--- src/rtl/sgmii_rx_pcs.sv ---
// SGMII/1000BASE-X receive PCS: ordered-set FSM, /C/ config parsing, link control and GMII beat output.
// Define SGMII_RX_PCS_STATS_EN to add the saturating rx_err_count / rx_frame_count outputs.
module sgmii_rx_pcs #(
  parameter int LINK_TIMEOUT = 4096
) (
  input  logic        clk_312p5mhz,
  input  logic        rst_n,
  input  logic        rx_data_valid,
  input  logic [7:0]  rx_data,
  input  logic        rx_data_is_ctl,
  input  logic        rx_symbol_err,
  input  logic        rx_disparity_err,
  input  logic        rx_locked,
  output logic        gmii_rx_valid,
  output logic        gmii_rx_en,
  output logic        gmii_rx_er,
  output logic [7:0]  gmii_rxd,
  output logic        rx_cfg_valid,
  output logic [15:0] rx_cfg_word,
  output logic        link_up,
  output logic [1:0]  link_speed
`ifdef SGMII_RX_PCS_STATS_EN
  ,
  output logic [15:0] rx_err_count,
  output logic [15:0] rx_frame_count
`endif
);

  localparam logic [7:0]  K28_5         = 8'hBC;
  localparam logic [7:0]  K27_7         = 8'hFB;
  localparam logic [7:0]  K29_7         = 8'hFD;
  localparam logic [7:0]  D21_5         = 8'hB5;
  localparam logic [7:0]  D2_2          = 8'h42;
  localparam logic [7:0]  PREAMBLE      = 8'h55;
  localparam logic [15:0] ACK_MASK      = 16'hBFFF;
  localparam logic [12:0] TIMEOUT_LIMIT = 13'(LINK_TIMEOUT);

  typedef enum logic [2:0] {
    WAIT_COMMA,
    COMMA,
    CFG_LO,
    CFG_HI,
    DATA
  } state_t;

  state_t      state, state_next;
  logic        beat_valid, beat_en, beat_er;
  logic [7:0]  beat_rxd;
  logic        cfg_pulse;
  logic [15:0] cfg_word_next;
  logic [7:0]  cfg_lo, cfg_lo_next;
  logic [15:0] prev_word, prev_word_next;
  logic [1:0]  match_cnt, match_next;
  logic        link_up_next;
  logic [1:0]  speed_next;
  logic [12:0] timer, timer_next;
  logic        char_err, is_comma;
  logic [15:0] new_word;
`ifdef SGMII_RX_PCS_STATS_EN
  logic        frame_done;
`endif

  assign char_err = rx_symbol_err | rx_disparity_err;
  assign is_comma = rx_data_is_ctl && (rx_data == K28_5);
  assign new_word = {rx_data, cfg_lo};

  always_comb begin
    state_next     = state;
    beat_valid     = 1'b0;
    beat_en        = 1'b0;
    beat_er        = 1'b0;
    beat_rxd       = 8'h00;
    cfg_pulse      = 1'b0;
    cfg_word_next  = rx_cfg_word;
    cfg_lo_next    = cfg_lo;
    prev_word_next = prev_word;
    match_next     = match_cnt;
    link_up_next   = link_up;
    speed_next     = link_speed;
    timer_next     = timer;
`ifdef SGMII_RX_PCS_STATS_EN
    frame_done     = 1'b0;
`endif
    if (!rx_locked) begin
      // Lock loss abandons everything; an open frame is terminated with one error beat.
      state_next   = WAIT_COMMA;
      link_up_next = 1'b0;
      match_next   = 2'd0;
      timer_next   = 13'd0;
      if (state == DATA) begin
        beat_valid = 1'b1;
        beat_en    = 1'b1;
        beat_er    = 1'b1;
      end
    end else if (rx_data_valid) begin
      beat_valid = 1'b1;
      case (state)
        WAIT_COMMA: begin
          if (is_comma) begin
            state_next = COMMA;
          end else if (rx_data_is_ctl && (rx_data == K27_7)) begin
            state_next = DATA;
            beat_en    = 1'b1;
            beat_rxd   = PREAMBLE;
          end
        end
        COMMA: begin
          if (!rx_data_is_ctl && ((rx_data == D21_5) || (rx_data == D2_2)))
            state_next = CFG_LO;
          else
            state_next = WAIT_COMMA;
        end
        CFG_LO: begin
          if (rx_data_is_ctl || char_err) begin
            match_next = 2'd0;
            state_next = WAIT_COMMA;
          end else begin
            cfg_lo_next = rx_data;
            state_next  = CFG_HI;
          end
        end
        CFG_HI: begin
          state_next = WAIT_COMMA;
          if (rx_data_is_ctl || char_err) begin
            match_next = 2'd0;
          end else begin
            cfg_pulse      = 1'b1;
            cfg_word_next  = new_word;
            prev_word_next = new_word;
            // The ack bit toggles during autonegotiation, so it must not break the match run.
            if ((new_word & ACK_MASK) == (prev_word & ACK_MASK))
              match_next = (match_cnt == 2'd3) ? 2'd3 : match_cnt + 2'd1;
            else
              match_next = 2'd1;
            if (match_next == 2'd3) begin
              if (!new_word[15]) begin
                link_up_next = 1'b0;
              end else if (new_word[0]) begin
                link_up_next = 1'b1;
                speed_next   = (new_word[11:10] == 2'b11) ? 2'b00 : new_word[11:10];
              end
            end
          end
        end
        DATA: begin
          beat_en  = 1'b1;
          beat_rxd = rx_data;
          if (char_err) begin
            beat_er = 1'b1;
          end else if (rx_data_is_ctl) begin
            if (rx_data == K29_7) begin
              beat_en    = 1'b0;
              beat_rxd   = 8'h00;
              state_next = WAIT_COMMA;
`ifdef SGMII_RX_PCS_STATS_EN
              frame_done = 1'b1;
`endif
            end else begin
              beat_er = 1'b1;
              if (rx_data == K28_5)
                state_next = COMMA;
            end
          end
        end
        default: state_next = WAIT_COMMA;
      endcase
      // Link watchdog counts characters since the last comma and overrides the FSM result.
      if (is_comma)
        timer_next = 13'd0;
      else if (timer != 13'h1FFF)
        timer_next = timer + 13'd1;
      if (timer_next >= TIMEOUT_LIMIT) begin
        link_up_next = 1'b0;
        match_next   = 2'd0;
      end
    end
  end

  always_ff @(posedge clk_312p5mhz) begin
    if (!rst_n) begin
      state         <= WAIT_COMMA;
      cfg_lo        <= 8'h00;
      prev_word     <= 16'h0000;
      match_cnt     <= 2'd0;
      timer         <= 13'd0;
      gmii_rx_valid <= 1'b0;
      gmii_rx_en    <= 1'b0;
      gmii_rx_er    <= 1'b0;
      gmii_rxd      <= 8'h00;
      rx_cfg_valid  <= 1'b0;
      rx_cfg_word   <= 16'h0000;
      link_up       <= 1'b0;
      link_speed    <= 2'b00;
    end else begin
      state         <= state_next;
      cfg_lo        <= cfg_lo_next;
      prev_word     <= prev_word_next;
      match_cnt     <= match_next;
      timer         <= timer_next;
      gmii_rx_valid <= beat_valid;
      gmii_rx_en    <= beat_en;
      gmii_rx_er    <= beat_er;
      gmii_rxd      <= beat_rxd;
      rx_cfg_valid  <= cfg_pulse;
      rx_cfg_word   <= cfg_word_next;
      link_up       <= link_up_next;
      link_speed    <= speed_next;
    end
  end

`ifdef SGMII_RX_PCS_STATS_EN
  always_ff @(posedge clk_312p5mhz) begin
    if (!rst_n) begin
      rx_err_count   <= 16'h0000;
      rx_frame_count <= 16'h0000;
    end else begin
      if (beat_valid && beat_er && (rx_err_count != 16'hFFFF))
        rx_err_count <= rx_err_count + 16'd1;
      if (frame_done && (rx_frame_count != 16'hFFFF))
        rx_frame_count <= rx_frame_count + 16'd1;
    end
  end
`endif

endmodule

--- config.mk ---
export PLATFORM = asap7
export DESIGN_NAME = sgmii_rx_pcs
export DESIGN_NICKNAME = d
export VERILOG_FILES = /design/src/rtl/sgmii_rx_pcs.sv
export SDC_FILE = /design/constraint.sdc
export NUM_CORES = 1
export LEC_CHECK = 0
export BUFFER_PORTS_ARGS = -buffer_cell BUFx4_ASAP7_75t_R
export CAP_MARGIN = 0
export CORE_MARGIN = 2
export CORE_UTILIZATION = 60
export CORNER = TC
export DETAILED_ROUTE_END_ITERATION = 10
export PLACE_DENSITY = 0.84
export SLEW_MARGIN = 15
export SYNTH_ARGS = -nofsm -noshare
export SYNTH_HDL_FRONTEND = slang
export SYNTH_SLANG_ARGS = --single-unit
--- constraint.sdc ---
# times in ps, capacitances in fF
create_clock -name clk_312p5mhz -period 850 [get_ports clk_312p5mhz]
set_clock_uncertainty 20 [all_clocks]
set_input_delay 170 -clock clk_312p5mhz [delete_from_list [all_inputs] [get_ports clk_312p5mhz]]
set_output_delay 170 -clock clk_312p5mhz [all_outputs]
set_load 0.5 [all_outputs]
==> results.py <==
metrics = {
    "yosys": {
        "asyncSetResetFlopFracSynth_pct": 0,
        "yosysSeqAreaShare_pct": 40.20,
        "ys_top_cells_by_area": "DFFHQNx1 (40%), OA211x2 (8.2%), NAND2x1 (5.9%)",
        "yosysWarnings": 1,
        "synth-compound-area-share_pct": 18.94,
        "synth_area_um2": 41.35,
        "post-synth-top-area-cell": "DFFHQNx1",
        "synth-seq-cells": 57,
        "synth_cell_types": 32,
        "synth-simple-area-share_pct": 25.78,
        "synthAdderAreaFrac_pct": 0,
        "synth_area_per_cell_um2": 0.1309,
        "synth_comb_area_leader": "simple AND/OR/NAND/NOR gates",
        "syn_nets": 331,
        "ys.flop_type": "DFFHQNx1",
        "synth_top_area_share_pct": 40.20,
        "syn_inst": 316,
        "synthXorXnorAreaFrac_pct": 7.405,
    },
    "routing": {
        "m2_length_um": 297,
        "wl_m3_um": 348,
        "wirelength_um": 745,
        "drtPass1Iterations": 4,
        "ant_nets": 0,
        "wire_per_inst_um": 1.757,
        "vias": 2800,
        "drtIter0Drc": 122,
        "viasPerCell": 6.604,
        "drc": 0,
        "dr_wl_m4_um": 71,
    },
    "critical_path": {
        "critPathArrivalTime_ps": 462,
        "criticalPathCategory": "input port to flop",
        "slowest_delay_ps": 77,
        "end_kind": "flop",
        "critPathMaxFanout": 17,
        "crit_slowest_cell": "AND4x1",
        "crit_required_ps": 877,
        "worstPathCellList": "BUFx4 > NOR2x1 > AND4x1 > AND2x2 > AND3x1 > AND4x1 > OA21x2",
        "start_kind": "input port",
        "crit_family": "simple AND/OR/NAND/NOR gates",
        "cp_num_buf_inv": 1,
        "crit_top_cell": "AND4x1",
    },
    "outcome": {
        "outcome": "finished, final reports clean",
    },
    "clocking": {
        "worstSkewPairLatency_ps": 62,
        "ctsHtreeMaxLevel": 3,
        "numCtsBuffers": 9,
        "holdBufCountCts": 0,
        "cts_sinks": 57,
        "clkTransAtPathRegs_ps": 31,
        "ctsLongestPathBuffers": 2,
        "clk_root_buffer_cell": "BUFx2",
        "cts_tree": "done",
        "cts_resized": 0,
        "cts_setup_buffers": 0,
    },
    "power": {
        "p_leak_uw": 0.04890,
        "vdd_drop_max_mv": 0.7124,
        "power_density_mw_per_mm2": 2886,
    },
    "placed_design": {
        "gp_congestion": 0.5781,
        "port-buffer-count": 45,
        "pre_cts_ws_ps": 350.8,
        "place_hpwl_um": 584.2,
    },
    "timing": {
        "setup_viol": 0,
        "finalCritPeriodShare_pct": 51.21,
        "max_slew_margin_pct": 57.02,
        "fmax_ghz": 2.297,
        "tightest_slew_ps": 137.5,
        "fin_crit_ps": 435.3,
        "fin_tns_setup_ps": 0,
        "fin_ws_ps": 414.7,
        "hold_viol": 0,
        "slew_violations": 0,
        "rsz0062_at_grt": "no",
    },
    "finish": {
        "final_nets": 374,
        "layout_commonest_cell": "DFFHQNx1",
        "num-fill-cells": 340,
        "syn_to_final_growth_pct": 16.18,
        "final_cell_mix": "DFFHQNx1 (57), INVx1 (49), BUFx4 (45)",
        "drive_above_1_share_pct": 39.29,
        "antennaDiodeCount": 0,
        "final_util_pct": 72.26,
    },
    "worst_hold_path": {
        "hold_class": "flop to flop",
    },
    "grt": {
        "grt_max_degree": 31,
        "grt_remaining_overflow": 0,
        "grt_pass1_vias": 2678,
        "grt_pass1_wl_um": 1235,
        "grt_use_total_pct": 6.250,
    },
    "die": {
        "num_rows": 30,
        "die_area_um2": 151.3,
        "start_util_pct": 62.19,
        "die_w_um": 12.30,
        "io_pins": 46,
        "core_region_area_um2": 66.48,
        "die_y_um": 12.30,
    },
    "run": {
        "maxCapViolCount": 0,
    },
}
## report_power, final
| group | leakage, µW | total (µW) | internal [µW] | switching (µW) |
|---|---|---|---|---|
| Clock | 0.00150 | 51.5 | 21.6 | 29.9 |
| Sequential | 0.0125 | 79.0 | 78.9 | 0.0883 |
| Combinational | 0.0349 | 8.20 | 3.33 | 4.83 |
## tightest hold or removal path: stages (launching register included)
cell      delay (ps)
DFFHQNx1          58
OAI21x1           10
AND3x1            16
## layer usage
metal,share of wire [%],global-route usage [%],up-vias
M1,-,-,1155
M2,40,13.52,1463
M3,47,11.87,148
M4,9.5,2.750,34
M5,3.6,2.413,0
M6,0,0,0
M7,0,0,-
## stage by stage
| stage | instances | total power [µW] | hold WS [ps] | instance area [µm²] |
|---|---|---|---|---|
| final | 424 | 138.7 | 45.56 | 48.04 |
| after global routing | 424 | 142.1 | 47.87 | 48.04 |
| after CTS | 424 | 139.0 | 45.36 | 48.04 |
| after detailed placement | 408 | 90.70 | 46.29 | 46.66 |
| after global placement | 408 | 90.64 | 45.71 | 46.66 |
| after floorplan | 316 | 87.83 | 44.36 | 41.35 |
## final timing paths
check	startpoint	end	slack (ps)	depth (start not counted)
setup / recovery	rx_symbol_err	link_speed[0]	415	7
hold / removal	timer[3]	timer[3]	46	2
setup reg to reg	state[0]	link_speed[0]	473	6
hold reg to reg	timer[3]	timer[3]	46	2
## synthesized netlist by cell type, types with 2 or more instances
cell type   n
DFFHQNx1   57
INVx1      49
OA211x2    29
NAND2x1    28
AND3x1     18
AO21x1     15
AND2x2     14
AND4x1     12
BUFx2      11
XOR2x2     11
NOR2x1      9
OAI21x1     7
OR2x2       7
OR3x1       7
XNOR2x2     7
OA21x2      6
AOI21x1     5
OR4x1       5
AND5x1      3
AOI211x1    3
AND5x2      2
## logic make-up after synthesis
group | Yosys count
AND/OR/NAND/NOR | 110
XOR/XNOR | 19
flip-flops | 57
buffers and inverters | 62
AO/OA/AOI/OAI | 68
## sequential cells by signal, indices dropped and copies added, names as in the netlist
signal,cells
prev_word,16
cfg_lo,8
gmii_rx_er,1
link_up,1
rx_cfg_valid,1
match_cnt,2
gmii_rx_valid,1
timer,13
gmii_rx_en,1
state,3
gmii_rxd,8
link_speed,2
## layout make-up
cell class	count	area (µm²)	share of cell area [%]
Clock buffer	12	1.094	2.276
Clock inverter	4	0.2916	0.6070
Inverter	49	2.143	4.461
Multi-Input combinational cell	197	21.55	44.86
Sequential cell	57	16.62	34.60
Tap cell	60	1.750	3.642
Timing Repair Buffer	45	4.593	9.560
(Power assumes the default switching activity.)
